## config.mk

```make
export PLATFORM = asap7
export DESIGN_NAME = sprite_row_fetcher
export DESIGN_NICKNAME = d
export VERILOG_FILES = /design/src/rtl/sprite_row_fetcher.sv
export SDC_FILE = /design/constraint.sdc
export NUM_CORES = 1
export LEC_CHECK = 0
export ABC_AREA = 1
export BUFFER_PORTS_ARGS = -buffer_cell BUFx2_ASAP7_75t_R
export CAP_MARGIN = 0
export CORE_MARGIN = 3
export CORE_UTILIZATION = 40
export CORNER = BC
export DETAILED_ROUTE_END_ITERATION = 7
export PLACE_DENSITY = 0.73
export SYNTH_ARGS = -nofsm -noshare
export SYNTH_HDL_FRONTEND = slang
export SYNTH_SLANG_ARGS = --single-unit
export TNS_END_PERCENT = 1
```

## constraint.sdc

```tcl
# times in ps, capacitances in fF
create_clock -name clk -period 215 [get_ports clk]
set_input_delay 21.5 -clock clk [delete_from_list [all_inputs] [get_ports clk]]
set_output_delay 21.5 -clock clk [all_outputs]
set_load 2 [all_outputs]
```

## src/rtl/sprite_row_fetcher.sv

```systemverilog
// Round-robin row fetcher for the 8x8 1bpp sprite ROM.
// Two renderers share one combinational ROM port; one row word per grant.
module sprite_row_fetcher #(
    parameter int XW = 3,
    parameter int YW = 3
) (
    input  logic               clk,
    input  logic               rst_n,
    input  logic               req0_valid,
    input  logic [YW-1:0]      req0_row,
    output logic               req0_ready,
    input  logic               req1_valid,
    input  logic [YW-1:0]      req1_row,
    output logic               req1_ready,
    output logic               resp0_valid,
    output logic               resp1_valid,
    output logic [(1<<XW)-1:0] resp_data,
    output logic [XW+YW-1:0]   o_rom_counter,
    input  logic               i_rom_bit,
    output logic               o_busy
);

    localparam int W = 1 << XW;

    typedef enum logic [1:0] {
        IDLE  = 2'd0,
        FETCH = 2'd1,
        RESP  = 2'd2
    } state_e;

    state_e          state_q, state_d;
    logic [XW-1:0]   col_q, col_d;
    logic [YW-1:0]   row_q, row_d;
    logic            grant_q, grant_d;
    logic            last_grant_q, last_grant_d;
    logic [W-1:0]    data_q, data_d;

    logic            win0;
    logic            win1;

    // On a tie the requester that was not served last wins.
    always_comb begin
        win0 = req0_valid & (~req1_valid | last_grant_q);
        win1 = req1_valid & (~req0_valid | ~last_grant_q);
    end

    always_comb begin
        state_d      = state_q;
        col_d        = col_q;
        row_d        = row_q;
        grant_d      = grant_q;
        last_grant_d = last_grant_q;
        data_d       = data_q;
        req0_ready   = 1'b0;
        req1_ready   = 1'b0;

        unique case (state_q)
            IDLE: begin
                req0_ready = win0;
                req1_ready = win1;
                if (win0) begin
                    row_d        = req0_row;
                    grant_d      = 1'b0;
                    last_grant_d = 1'b0;
                    col_d        = '0;
                    state_d      = FETCH;
                end else if (win1) begin
                    row_d        = req1_row;
                    grant_d      = 1'b1;
                    last_grant_d = 1'b1;
                    col_d        = '0;
                    state_d      = FETCH;
                end
            end
            FETCH: begin
                data_d[col_q] = i_rom_bit;
                col_d         = col_q + XW'(1);
                if (col_q == '1) begin
                    state_d = RESP;
                end
            end
            RESP: begin
                state_d = IDLE;
            end
            default: begin
                state_d = IDLE;
            end
        endcase
    end

    always_ff @(posedge clk or negedge rst_n) begin
        if (!rst_n) begin
            state_q      <= IDLE;
            col_q        <= '0;
            row_q        <= '0;
            grant_q      <= 1'b0;
            last_grant_q <= 1'b1;
            data_q       <= '0;
        end else begin
            state_q      <= state_d;
            col_q        <= col_d;
            row_q        <= row_d;
            grant_q      <= grant_d;
            last_grant_q <= last_grant_d;
            data_q       <= data_d;
        end
    end

    always_comb begin
        resp0_valid   = (state_q == RESP) & ~grant_q;
        resp1_valid   = (state_q == RESP) & grant_q;
        resp_data     = data_q;
        o_busy        = (state_q != IDLE);
        o_rom_counter = (state_q == FETCH) ? {row_q, col_q} : '0;
    end

endmodule

```

After elaboration in Yosys (flattened, before gate mapping)
Index checks and enable logic that the tools add are counted.

Register bits after elaboration: 18. Bits of input ports: 11. Output and inout bits: 19. Logic and storage cells: 49.

$add $sub $neg: 1. $lt $le $gt $ge: 2. Equal/unequal tests: 5. Mux-type cells: 17. Bitwise logic cells: 10. Reductions and logical operators: 8.

Operator list (count): $mux 3 (4); $bwmux 8 (1); $mux 2 (3); $mux 6 (1); $pmux 3 s2 (1); $reduce_and 2->1 (3); $reduce_bool 2->1 (3); $mux 1 (5); $and 1x1->1 (4); $lt 3x4->1 const B (1); $not 1->1 (4); $pmux 2 s2 (1); $add 3x1->3 const B (1); $demux 1 s3 (1); $eq 3x3->1 const B (1); $ge 3x1->1 const B (1); $ne 3x3->1 const B (1); $eq 2x1->1 const B (1); $eq 2x2->1 const B (1); $logic_not 2->1 (1); $ne 2x2->1 const B (1); $or 1x1->1 (2); $logic_and 1x1->1 (1).

Depth between registers and ports, before layout
Gate-level depths: netlist (run 1).

Depth in word-level cells: 6. Gate-level depth with buffers: 6.

Worst setup path before layout (run 1)
No wires, ideal clock.

Path kind: reg-to-output. Start: reg state_q[0]. End: out req1_ready. Data arrival time: 124.8 ps. Required time: 193.5 ps. Slack: 68.7 ps. Cell stages (with the launch flop): 6. Buffers on the path: 1. Path through: DFFASRHQNx1 BUFx6f NAND2x2 NOR2x2 NAND2x2 INVx1.

Cells in the longest elaborated chain, start to end: 2.

Ends and longest elaborated chain: start, declared (RTL line 31) `state_e state_q, state_d;`; start signal, assigned (RTL line 100) `state_q <= state_d;`; $logic_not 2->1 (RTL line 57) `unique case (state_q)`; $mux 1 (RTL line 57); end, declared (RTL line 14) `output logic req1_ready,`.

Every way passes these cells.

Worst setup path after layout (run 1)
Start: reg last_grant_q. End: out req1_ready.

Cells in the longest elaborated chain, start to end: 4.

Ends and longest elaborated chain: start, declared (RTL line 35) `logic last_grant_q, last_grant_d;`; start signal, assigned (RTL line 104) `last_grant_q <= last_grant_d;`; $not 1->1 (RTL line 44) `win1 = req1_valid & (~req0_valid | ~last_grant_q);`; $or 1x1->1 (RTL line 44); $and 1x1->1 (RTL line 44); $mux 1 (RTL line 57).

Every way passes these cells.

==> parameters.txt, run 1 <==
Parameter                              Value

Final layout
  Most used cells in the layout excluding fill and tap cells ... 36 x BUFx2, 20 x INVx1, 18 x DFFASRHQNx1, 18 x TIEHIx1, 15 x OAI21x1
  Finished Cell Area ... ~22 sq um
  Nets ... 187
  Most common cell after layout, fill and taps aside ... BUFx2
  Ratio of cells with drive above 1 in the final layout ... approximately 29%
  Area growth from synthesis to layout ... 24.3%
  Antenna diode instance count ... 0

Clock tree
  Number of buffers inserted by hold repair at cts ... 4
  Clk pin slew, worst setup/hold paths ... roughly 23 ps
  Clock Tree Buf Depth ... 2
  Clock insertion delay at the later pin of the skew report ... 32 ps
  Number of resized instances in the post-cts repair step ... 0
  Clock tree sinks ... 18
  Root cell of the clock tree ... BUFx2
  Number of buffers created by CTS ... 3
  TritonCTS clock tree ... built
  Number of buffers inserted by post-CTS setup repair ... 0
  Maximum level of the CTS H-tree ... 1

Placed design
  Routability congestion estimate ... 0.483
  Number of port buffers ... 29
  Detailed placement HPWL ... 327 um
  Post-DP Area ... 21.1 sq um

Timing
  Share of the cycle needed by the critical path after routing ... a little over nine tenths
  Final clock skew ... 2.36 ps
  Setup_tns ... 0 ps
  Maximum clock frequency ... 4.95 GHz
  Final Setup Violations ... 0
  Number of pins with negative max-slew slack in the final report ... 0
  Setup repair after global routing missed its margin ... false
  Rel. slew slack ... 77.4%
  Final Critical Period ... a little over 200 ps
  Slew at the pin with the worst max-slew slack ... a little over 70 ps
  Final hold violations ... 0

Floorplanning
  Number of placement rows ... 23
  Width of the die ... 12.6 um
  Boundary Pins ... 30
  Starting Density ... 42.8%
  Area enclosed by the die boundary ... 158 sq um
  Die H ... 12.6 um
  Core area ... 40.6 sq um

Drt
  Detail-routed via count per cell ... 5.37
  DR vias ... approximately 1200
  DR WL/cell ... 1.72 um
  Antenna-violating nets left ... 0
  Number of design-rule violations left by the first detailed-router iteration ... 13
  Post-detailed-routing wire length ... 378 um
  TritonRoute pass-1 iters ... 2
  Post-route DRC violation count ... 0

Yosys
  Total of flip-flops plus latches after synthesis ... 18
  Post-Synthesis Cells ... 126
  Average footprint of a synthesized cell ... 0.138 sq um
  Syn. warnings ... 1
  Synthesized cell area ... between 15 and 20 sq um
  Sequential fraction of the synthesis area ... 39.3%
  Count of unique library cells instantiated by Yosys ... 21

Worst setup path
  Critical Path Fanout Max ... 5
  Required @ worst endpoint ... 194 ps
  Sort of element at the end of the critical path ... output port
  Critical path launch point type ... register
  Category of the critical setup timing path ... reg -> out
  CP Data Arrival Time ... 181 ps

Global routing
  Maximum number of pins on one net before global-route repair ... 19
  Combined global-route utilization of all metal layers ... about 2.9%
  Overflow left after global routing ... 0
  Via count of the first global-routing pass ... 1246
  Global-route wire length before repair ... 605 um

Power
  Power Density ... between 30000 and 40000 nW/um^2
  Lkg Pwr ... 9.66 nW
  Worst vdd rail ir drop ... 9.26 mV

Run
  Number of max-cap violations ... 0

Run status
  Run status ... completed

Min path
  Worst min-delay path category ... in -> reg
## layout make-up
| class | instances | area, sq um |
|---|---|---|
| Fill cell | 235 | 19.0 |
| Multi-Input combinational cell | 77 | 8.70 |
| Sequential cell | 18 | 6.82 |
| Timing Repair Buffer | 35 | 2.58 |
| Tap cell | 46 | 1.34 |
| Inverter | 23 | 1.11 |
| Tie cell | 18 | 0.787 |
| Clock buffer | 3 | 0.219 |
## path summary, 6_finish.rpt
| path | startpoint | to | slack (ps) | cells past startpoint |
|---|---|---|---|---|
| worst max-delay path | last_grant_q$_DFFE_PN1P_ | req1_ready | 13 | 5 |
| worst min-delay path | req0_row[1] | row_q[1]$_DFFE_PN0P_ | 2 | 3 |
| worst max register to register | col_q[1]$_DFFE_PN0P_ | resp_data[2]$_DFFE_PN0P_ | 52 | 4 |
| worst min register to register | last_grant_q$_DFFE_PN1P_ | last_grant_q$_DFFE_PN1P_ | 40 | 1 |
| max in group asynchronous | rst_n | last_grant_q$_DFFE_PN1P_ | 179 | 2 |
| min in group asynchronous | rst_n | resp_data[1]$_DFFE_PN0P_ | 5 | 2 |
## per-layer routing
| metal | vias up | share of wire (%) | global-route usage, % | routed length [um] |
|---|---|---|---|---|
| M7 | - | 0 | 0 | 0 |
| M3 | 63 | 48 | 5.95 | 182 |
| M1 | 467 | - | - | - |
| M2 | 642 | 32 | 4.90 | 120 |
| M4 | 10 | 18 | 2.87 | 68 |
| M5 | 0 | 1.9 | 0.748 | 7 |
| M6 | 0 | 0 | 0 | 0 |
## report_power, final
group          internal, mW  switching, mW  total (mW)
Combinational         0.192          0.318       0.510
Clock                0.0191         0.0378      0.0569
Sequential            0.217         0.0640       0.281
## synthesized netlist by cell type
cell         instances  area [sq um]
AND2x2               2         0.175
AND3x1               2         0.175
AO21x1               5         0.437
AOI21x1              7         0.816
BUFx2                2         0.146
BUFx3                3         0.262
BUFx4f               1         0.117
BUFx6f               1         0.146
DFFASRHQNx1         18          6.82
INVx1               20         0.875
INVx3                2         0.146
INVx4                1        0.0875
NAND2x1             13          1.14
NAND2x2              4         0.583
NAND3x1              6         0.962
NOR2x1              13          1.14
NOR2x2               4         0.583
NOR3x1               5         0.802
OAI21x1             15          1.75
OAI22x1              1         0.146
TIEHIx1              1        0.0437
## per-stage QoR
stage               total power [mW]  worst slack [ps]  util [%]  hold WS [ps]  std cells
floorplan                      0.701              68.7         -         -4.29        143
global placement               0.793              55.3      51.9          30.4        213
detailed placement             0.803              51.9      51.9          30.5        213
CTS                            0.858              12.1      53.1          1.82        220
global route                   0.887              6.12      53.1          2.12        220
finish                         0.848              12.9      53.1          2.14        220
## cells by family (layout without fill, tap and decap cells)
kind of cell	after synthesis	after routing	share of synthesized area, %
flip-flops	18	18	39.3
AND/OR/NAND/NOR	49	49	32.0
buffers and inverters	30	61	10.3
other	1	18	0.252
AO/OA/AOI/OAI	28	28	18.2
## sequential cells by signal (all words and copies together), names as in the netlist
signal        cells
col_q             3
resp_data         8
state_q           2
grant_q           1
last_grant_q      1
row_q             3
## critical path, stage by stage (launching register included)
cell and delay [ps]:
DFFASRHQNx1 50, NAND2x1 25, NAND2x1 27, NAND2x2 21, INVx1 8, BUFx2 16
No activity file was read; power rests on OpenSTA's default activity.
==> run 2: changes to the inputs <==
--- a/config.mk
+++ b/config.mk
@@ -5,14 +5,13 @@
 export SDC_FILE = /design/constraint.sdc
 export NUM_CORES = 1
 export LEC_CHECK = 0
-export ABC_AREA = 1
 export BUFFER_PORTS_ARGS = -buffer_cell BUFx2_ASAP7_75t_R
 export CAP_MARGIN = 0
 export CORE_MARGIN = 3
 export CORE_UTILIZATION = 40
 export CORNER = BC
 export DETAILED_ROUTE_END_ITERATION = 7
-export PLACE_DENSITY = 0.73
+export PLACE_DENSITY = 0.74
 export SYNTH_ARGS = -nofsm -noshare
 export SYNTH_HDL_FRONTEND = slang
 export SYNTH_SLANG_ARGS = --single-unit
==> parameters.txt, run 2 <==
Parameter                              Value

Run status
  Run status ... completed

Final layout
  Ratio of cells with drive above 1 in the final layout ... 30.3% (+1.0 points)
  Antenna diode instance count ... 0 (unchanged)
  Count of fill cells added during filler insertion ... 205 (-13%)
  Number of non-filler instances in the completed layout ... 197 (-10%)
  Area of combinational cells with multiple inputs ... 6.56 sq um (-25%)
  Finished Cell Area ... 18.8 sq um (-13%)
  Finished Core Util ... 54.2% (+1.1 points)
  Area growth from synthesis to layout ... 24.6%
  Storage cell area ... 6.82 sq um (unchanged)
  Number of flip-flops in the largest register ... 8 (unchanged)
  Nets ... 168 (-10%)
  Most used cells in the layout excluding fill and tap cells ... 33 x BUFx2, 18 x DFFASRHQNx1, 18 x TIEHIx1
  Most common cell after layout, fill and taps aside ... BUFx2

Clock tree
  Maximum level of the CTS H-tree ... 1 (unchanged)
  Clock tree sinks ... 18 (unchanged)
  Root cell of the clock tree ... BUFx2
  Number of buffers created by CTS ... 3 (unchanged)
  Clk pin slew, worst setup/hold paths ... 21 ps (about the same)
  Clock Tree Buf Depth ... 2 (unchanged)
  Number of resized instances in the post-cts repair step ... 0 (unchanged)
  TritonCTS clock tree ... built
  Clock insertion delay at the later pin of the skew report ... 33 ps (about the same)

Worst setup path
  Flop-to-flop setup slack ... 39 ps (-13 ps)
  Cell Chain, Critical Path ... INVx2 > NAND2x1 > NOR2x1 > BUFx2
  Largest delay contributor family on the critical path ... flip-flops
  Maximum cell stage delay along the critical path ... 66 ps (+16 ps)
  Worst path slowest cell ... DFFASRHQNx1
  Category of the critical setup timing path ... reg -> out
  Required @ worst endpoint ... 194 ps (about the same)
  Critical Path Fanout Max ... 9 (+4)
  Critical path launch point type ... register
  Sort of element at the end of the critical path ... output port
  Buf+Inv Stages, Crit Path ... 2 (unchanged)
  CP Data Arrival Time ... 182 ps (about the same)

Floorplanning
  Boundary Pins ... 30 (unchanged)
  Starting Density ... 43.5% (+0.77 points)
  Die H ... 12.1 um (-3.6%)
  Core area ... 34.6 sq um (-15%)
  Number of placement rows ... 21 (-8.7%)
  Area enclosed by the die boundary ... 147 sq um (-7.0%)
  Width of the die ... 12.1 um (-3.6%)

Timing
  Final hold violations ... 0 (unchanged)
  Final Setup Violations ... 0 (unchanged)
  Slew at the pin with the worst max-slew slack ... 72.2 ps (-0.0987 ps)
  Number of pins with negative max-slew slack in the final report ... 0 (unchanged)
  Rel. slew slack ... 77.4% (about the same)
  Final clock skew ... 2.31 ps (-0.0506 ps)
  Setup repair after global routing missed its margin ... false
  Setup_tns ... 0 ps (unchanged)
  Final Critical Period ... 203 ps (+1.18 ps)
  Share of the cycle needed by the critical path after routing ... 94.6% (+0.55 points)
  Maximum clock frequency ... 4.92 GHz (-0.58%)

Global routing
  Combined global-route utilization of all metal layers ... 2.89% (-0.060 points)
  Overflow left after global routing ... 0 (unchanged)
  Global-route wire length before repair ... 559 um (-7.6%)
  Via count of the first global-routing pass ... 1109 (-11%)
  Maximum number of pins on one net before global-route repair ... 19 (unchanged)

Drt
  Detail-routed via count per cell ... 5.68 (+5.7%)
  Post-detailed-routing wire length ... 341 um (-9.8%)
  DR vias ... 1119 (-5.3%)
  M2 Wirelength ... 115 um (-4.2%)
  Routed length on M4 ... 66 um (-2.9%)
  Post-route DRC violation count ... 0 (unchanged)
  Antenna-violating nets left ... 0 (unchanged)
  DR WL/cell ... 1.73 um (+0.74%)
  TritonRoute pass-1 iters ... 2 (unchanged)
  M3 wire length ... 154 um (-15%)
  Number of design-rule violations left by the first detailed-router iteration ... 29 (+16)

Power
  Internal power contribution ... 422 uW (-1.4%)
  Relative contribution of sequential cells to total power ... 39.6% (+6.5 points)
  Share of total power in combinational logic ... 52.6% (-7.6 points)
  Lkg Pwr ... 8.63 nW (-11%)
  Clock network power share ... 7.8% (+1.1 points)
  Total net switching power ... 307 uW (-27%)
  Power Density ... 38900 nW/um^2 (-1.1%)
  Post-layout total power ... 729 uW (-14%)
  Worst vdd rail ir drop ... 7.90 mV (-15%)
  Switching fraction of total power ... 42.1% (-7.3 points)

Yosys
  Sequential fraction of the synthesis area ... 45.3% (+6.0 points)
  Total of flip-flops plus latches after synthesis ... 18 (unchanged)
  Post-Synthesis Cells ... 111 (-12%)
  Most instantiated library cell after synthesis ... DFFASRHQNx1
  Top_reg_cell synth ... DFFASRHQNx1
  Yosys top cell area share ... 45.3% (+6.0 points)
  Count of unique library cells instantiated by Yosys ... 27 (+29%)
  Leading post-synthesis cells by instance count ... 18 x DFFASRHQNx1, 16 x INVx1, 9 x NAND2x1
  Synthesized cell area ... 15.1 sq um (-13%)
  Async set or reset register ratio after synthesis ... 100% (unchanged)
  Largest area contributor in the synthesized netlist ... DFFASRHQNx1
  Syn. warnings ... 1 (unchanged)
  Cell types occupying the most area after synthesis ... DFFASRHQNx1 45%, NAND2x1 5.2%, AND3x1 4.6%
  Average footprint of a synthesized cell ... 0.136 sq um (-1.5%)

Min path
  Worst min-delay path category ... in -> reg

Placed design
  Routability congestion estimate ... 0.492 (+1.9%)
  Dpl cells ... 193 (-9.4%)
  Post-DP Area ... 18.5 sq um (-12%)
  Number of port buffers ... 29 (unchanged)
  Detailed placement HPWL ... 286 um (-13%)

Run
  Number of max-cap violations ... 0 (unchanged)
==> run 2: changes by cell type after synthesis, moves of 3 or more <==
| cell | before | now |
|---|---|---|
| INVx1 | 20 | 16 |
| AOI22x1 | 0 | 3 |
| AND3x1 | 2 | 8 |
| OAI21x1 | 15 | 3 |
| NAND2x1 | 13 | 9 |
| INVx2 | 0 | 3 |
| NOR2x1 | 13 | 7 |
| NOR2x2 | 4 | 0 |
| OR3x1 | 0 | 6 |
| BUFx3 | 3 | 0 |
| AND5x1 | 0 | 3 |
| NAND2x2 | 4 | 0 |
| NOR3x1 | 5 | 0 |
| NAND3x1 | 6 | 1 |
==> run 2: kinds of logic (layout without fill, tap and decap cells) <==
kind of cell | count (synthesis) | in the layout | synth area share [%]
flip-flops | 18 | 18 | 45.3
other | 1 | 18 | 0.290
AO/OA/AOI/OAI | 22 | 22 | 15.9
buffers and inverters | 26 | 53 | 10.8
AND/OR/NAND/NOR | 44 | 44 | 27.7
==> run 2: power groups by stage <==
stage	logic, mW	clock network [mW]	registers, mW
after floorplan	0.344	0	0.256
after global placement	0.387	0	0.291
after detailed placement	0.391	0	0.293
after CTS	0.393	0.0572	0.289
after global routing	0.410	0.0618	0.295
final	0.383	0.0572	0.289
==> run 2: final cells by class <==
cell class	instances	area share (%)
tap	42	6.53
timing repair buffer	30	11.7
sequential	18	36.4
clock buffer	3	1.17
multi-input combinational	66	35.0
inverter	20	5.13
tie	18	4.20
==> run 2: tightest hold or removal path, stage by stage <==
cell and delay (ps):
BUFx2 11, AOI21x1 8, AOI22x1 7
==> run 2: timing repair <==
item                                   CTS  global route
setup buffers                            0             0
hold buffers                             1             0
endpoints found under the hold margin   17             0
==> run 2: stage by stage <==
stage / setup WS (ps) / hold WS (ps)
after CTS: 12.3 / 1.61
after detailed placement: 43.9 / 30.5
after floorplan: 63.6 / -4.29
after global routing: 1.69 / 0.428
final: 11.7 / 1.40
after global placement: 48.3 / 30.1
==> run 2: worst paths after layout <==
path                                        startpoint  cells after the start                       end
worst max-delay path            state_q[0]$_DFFE_PN0P_                      4          o_rom_counter[3]
worst min-delay path                       req0_row[0]                      3      row_q[0]$_DFFE_PN0P_
worst max register to register  state_q[1]$_DFFE_PN0P_                      5  resp_data[1]$_DFFE_PN0P_
worst min register to register    row_q[0]$_DFFE_PN0P_                      1      row_q[0]$_DFFE_PN0P_
max in group asynchronous                        rst_n                      2  last_grant_q$_DFFE_PN1P_
min in group asynchronous                        rst_n                      2  resp_data[5]$_DFFE_PN0P_
==> run 2: per-layer routing <==
metal  vias up  share of wire (%)  global-route usage (%)
M4          12                 19                    2.99
M6           0                  0                       0
M1         436                  -                       -
M3          71                 45                    5.39
M2         600                 34                    5.37
M7           -                  0                       0
M5           0                1.2                   0.488
==> run 3: changes to the inputs <==
--- a/config.mk
+++ b/config.mk
@@ -12,6 +12,7 @@
 export CORNER = BC
 export DETAILED_ROUTE_END_ITERATION = 7
 export PLACE_DENSITY = 0.74
+export SETUP_SLACK_MARGIN = 2.0
 export SYNTH_ARGS = -nofsm -noshare
 export SYNTH_HDL_FRONTEND = slang
 export SYNTH_SLANG_ARGS = --single-unit
==> constraint.sdc (replaced) <==
# times in ps, capacitances in fF
create_clock -name clk -period 215 [get_ports clk]
set_input_delay 43 -clock clk [delete_from_list [all_inputs] [get_ports clk]]
set_output_delay 43 -clock clk [all_outputs]
set_load 2 [all_outputs]
==> parameters.txt, run 3 (synthesized netlist as in run 2, its figures left out) <==
Parameter                              Value

Run status
  Run status ... completed

Placed design
  Routability congestion estimate ... 0.495 (+0.71%)
  Detailed placement HPWL ... 280 um (-2.1%)
  Number of port buffers ... 29 (unchanged)

Clock tree
  TritonCTS clock tree ... built
  Number of buffers created by CTS ... 3 (unchanged)
  Number of buffers inserted by hold repair at cts ... 0 (-1)
  Clock tree sinks ... 18 (unchanged)
  Clock insertion delay at the later pin of the skew report ... 33 ps (about the same)
  Clock Tree Buf Depth ... 2 (unchanged)
  Root cell of the clock tree ... BUFx2
  Clk pin slew, worst setup/hold paths ... 22 ps (about the same)
  Maximum level of the CTS H-tree ... 1 (unchanged)

Worst setup path
  CP Data Arrival Time ... 162 ps (-20 ps)
  Critical Path Fanout Max ... 9 (unchanged)
  Required @ worst endpoint ... 172 ps (-22 ps)
  Sort of element at the end of the critical path ... output port
  Critical path launch point type ... register
  Category of the critical setup timing path ... reg -> out
  Flop-to-flop setup slack ... 47 ps (+8 ps)

Timing
  Slew at the pin with the worst max-slew slack ... 72.7 ps (+0.510 ps)
  Final Critical Period ... 205 ps (+1.60 ps)
  Final Setup Violations ... 0 (unchanged)
  Number of pins with negative max-slew slack in the final report ... 0 (unchanged)
  Setup_tns ... 0 ps (unchanged)
  Rel. slew slack ... 77.3% (-0.16 points)
  Share of the cycle needed by the critical path after routing ... 95.3% (+0.74 points)
  Setup repair after global routing missed its margin ... false
  Final hold violations ... 0 (unchanged)
  Final clock skew ... 2.63 ps (+0.316 ps)
  Maximum clock frequency ... 4.88 GHz (-0.78%)

Final layout
  Number of flip-flops in the largest register ... 8 (unchanged)
  Nets ... 171 (+1.8%)
  Most common cell after layout, fill and taps aside ... BUFx2
  Area growth from synthesis to layout ... 27.2%
  Antenna diode instance count ... 0 (unchanged)
  Ratio of cells with drive above 1 in the final layout ... 32.3% (+2.0 points)
  Count of fill cells added during filler insertion ... 209 (+2.0%)
  Most used cells in the layout excluding fill and tap cells ... 32 x BUFx2, 18 x DFFASRHQNx1, 18 x TIEHIx1

Drt
  DR vias ... 1119 (unchanged)
  M3 wire length ... 155 um (+0.65%)
  M2 Wirelength ... 120 um (+4.3%)
  Number of design-rule violations left by the first detailed-router iteration ... 21 (-28%)
  Post-detailed-routing wire length ... 338 um (-0.88%)
  Routed length on M4 ... 56 um (-15%)
  DR WL/cell ... 1.69 um (-2.4%)
  TritonRoute pass-1 iters ... 2 (unchanged)
  Post-route DRC violation count ... 0 (unchanged)
  Antenna-violating nets left ... 0 (unchanged)
  Detail-routed via count per cell ... 5.60 (-1.5%)

Global routing
  Overflow left after global routing ... 0 (unchanged)
  Combined global-route utilization of all metal layers ... 2.69% (-0.20 points)
  Maximum number of pins on one net before global-route repair ... 19 (unchanged)
  Global-route wire length before repair ... 507 um (-9.3%)
  Via count of the first global-routing pass ... 1038 (-6.4%)

Power
  Lkg Pwr ... 9.22 nW (+6.9%)
  Worst vdd rail ir drop ... 7.56 mV (-4.3%)
  Post-layout total power ... 744 uW (+2.0%)
  Share of total power in combinational logic ... 54.5% (+1.9 points)
  Total net switching power ... 312 uW (+1.3%)
  Clock network power share ... 7.6% (-0.2 points)
  Relative contribution of sequential cells to total power ... 37.9% (-1.7 points)
  Internal power contribution ... 433 uW (+2.5%)
  Power Density ... 38800 nW/um^2 (about the same)
  Switching fraction of total power ... 41.9% (-0.29 points)

Floorplanning
  Boundary Pins ... 30 (unchanged)
  Area enclosed by the die boundary ... 147 sq um (unchanged)
  Starting Density ... 43.5% (unchanged)
  Number of placement rows ... 21 (unchanged)
  Width of the die ... 12.1 um (unchanged)
  Core area ... 34.6 sq um (unchanged)
  Die H ... 12.1 um (unchanged)

Min path
  Worst min-delay path category ... in -> async

Run
  Number of max-cap violations ... 0 (unchanged)
==> run 3: cell count changes in the layout (fill, tap and decap cells not counted), sizes merged <==
| cell | before | now |
|---|---|---|
| BUF | 33 | 36 |
==> run 3: metrics by stage <==
stage          utilization [%]  hold WS, ps  cell area, sq um  instances  setup WS (ps)
2_1_floorplan                -         17.2              15.8        128           63.6
3_3_place_gp              53.4         39.7              18.5        193           35.2
3_5_place_dp              53.4         40.1              18.5        193           34.0
4_1_cts                   55.2         15.2              19.1        200           6.69
5_1_grt                   55.4         13.5              19.2        200           4.46
6_report                  55.4         14.6              19.2        200           10.1
==> run 3: per-layer routing <==
layer	GRT usage (%)	vias to the layer above	share of wire, %
M1	-	442	-
M2	5.17	605	36
M3	4.90	56	46
M4	2.70	16	17
M5	0.488	0	1.5
M6	0	0	0
M7	0	-	0
==> run 3: worst max-delay path, cell delays in order, from the launching register on <==
cell         delay, ps
DFFASRHQNx1         64
INVx1               26
AND3x1              23
BUFx2               16
==> run 3: worst paths after layout <==
| path | start | to | cells after the start |
|---|---|---|---|
| worst max-delay path | col_q[1]$_DFFE_PN0P_ | o_rom_counter[1] | 3 |
| worst min-delay path | rst_n | resp_data[3]$_DFFE_PN0P_ | 1 |
| worst max register to register | col_q[2]$_DFFE_PN0P_ | resp_data[3]$_DFFE_PN0P_ | 4 |
| worst min register to register | row_q[1]$_DFFE_PN0P_ | row_q[1]$_DFFE_PN0P_ | 1 |
| max in group asynchronous | rst_n | last_grant_q$_DFFE_PN1P_ | 1 |
| min in group clk | req1_row[2] | row_q[2]$_DFFE_PN0P_ | 3 |
==> run 3: area by class of cell <==
cell class                 instances  area, sq um  area share, %
clock buffer                       3        0.219           1.14
inverter                          20        0.962           5.02
multi-input combinational         66         6.62           34.6
sequential                        18         6.82           35.6
tap                               42         1.22           6.39
tie                               18        0.787           4.11
timing repair buffer              33         2.52           13.2
==> run 3: power by group through the flow <==
stage               Sequential (mW)  Clock, mW  Combinational [mW]
finish                        0.282     0.0569               0.405
global route                  0.286     0.0611               0.429
CTS                           0.282     0.0572               0.411
detailed placement            0.292          0               0.392
global placement              0.291          0               0.387
floorplan                     0.256          0               0.344
==> run 3: what timing repair did <==
| action | in CTS | in global routing |
|---|---|---|
| setup buffers | 4 | 0 |
| pin swaps | 0 | 0 |
| setup endpoints to repair | 6 | 3 |
| resized for setup | 0 | 1 |
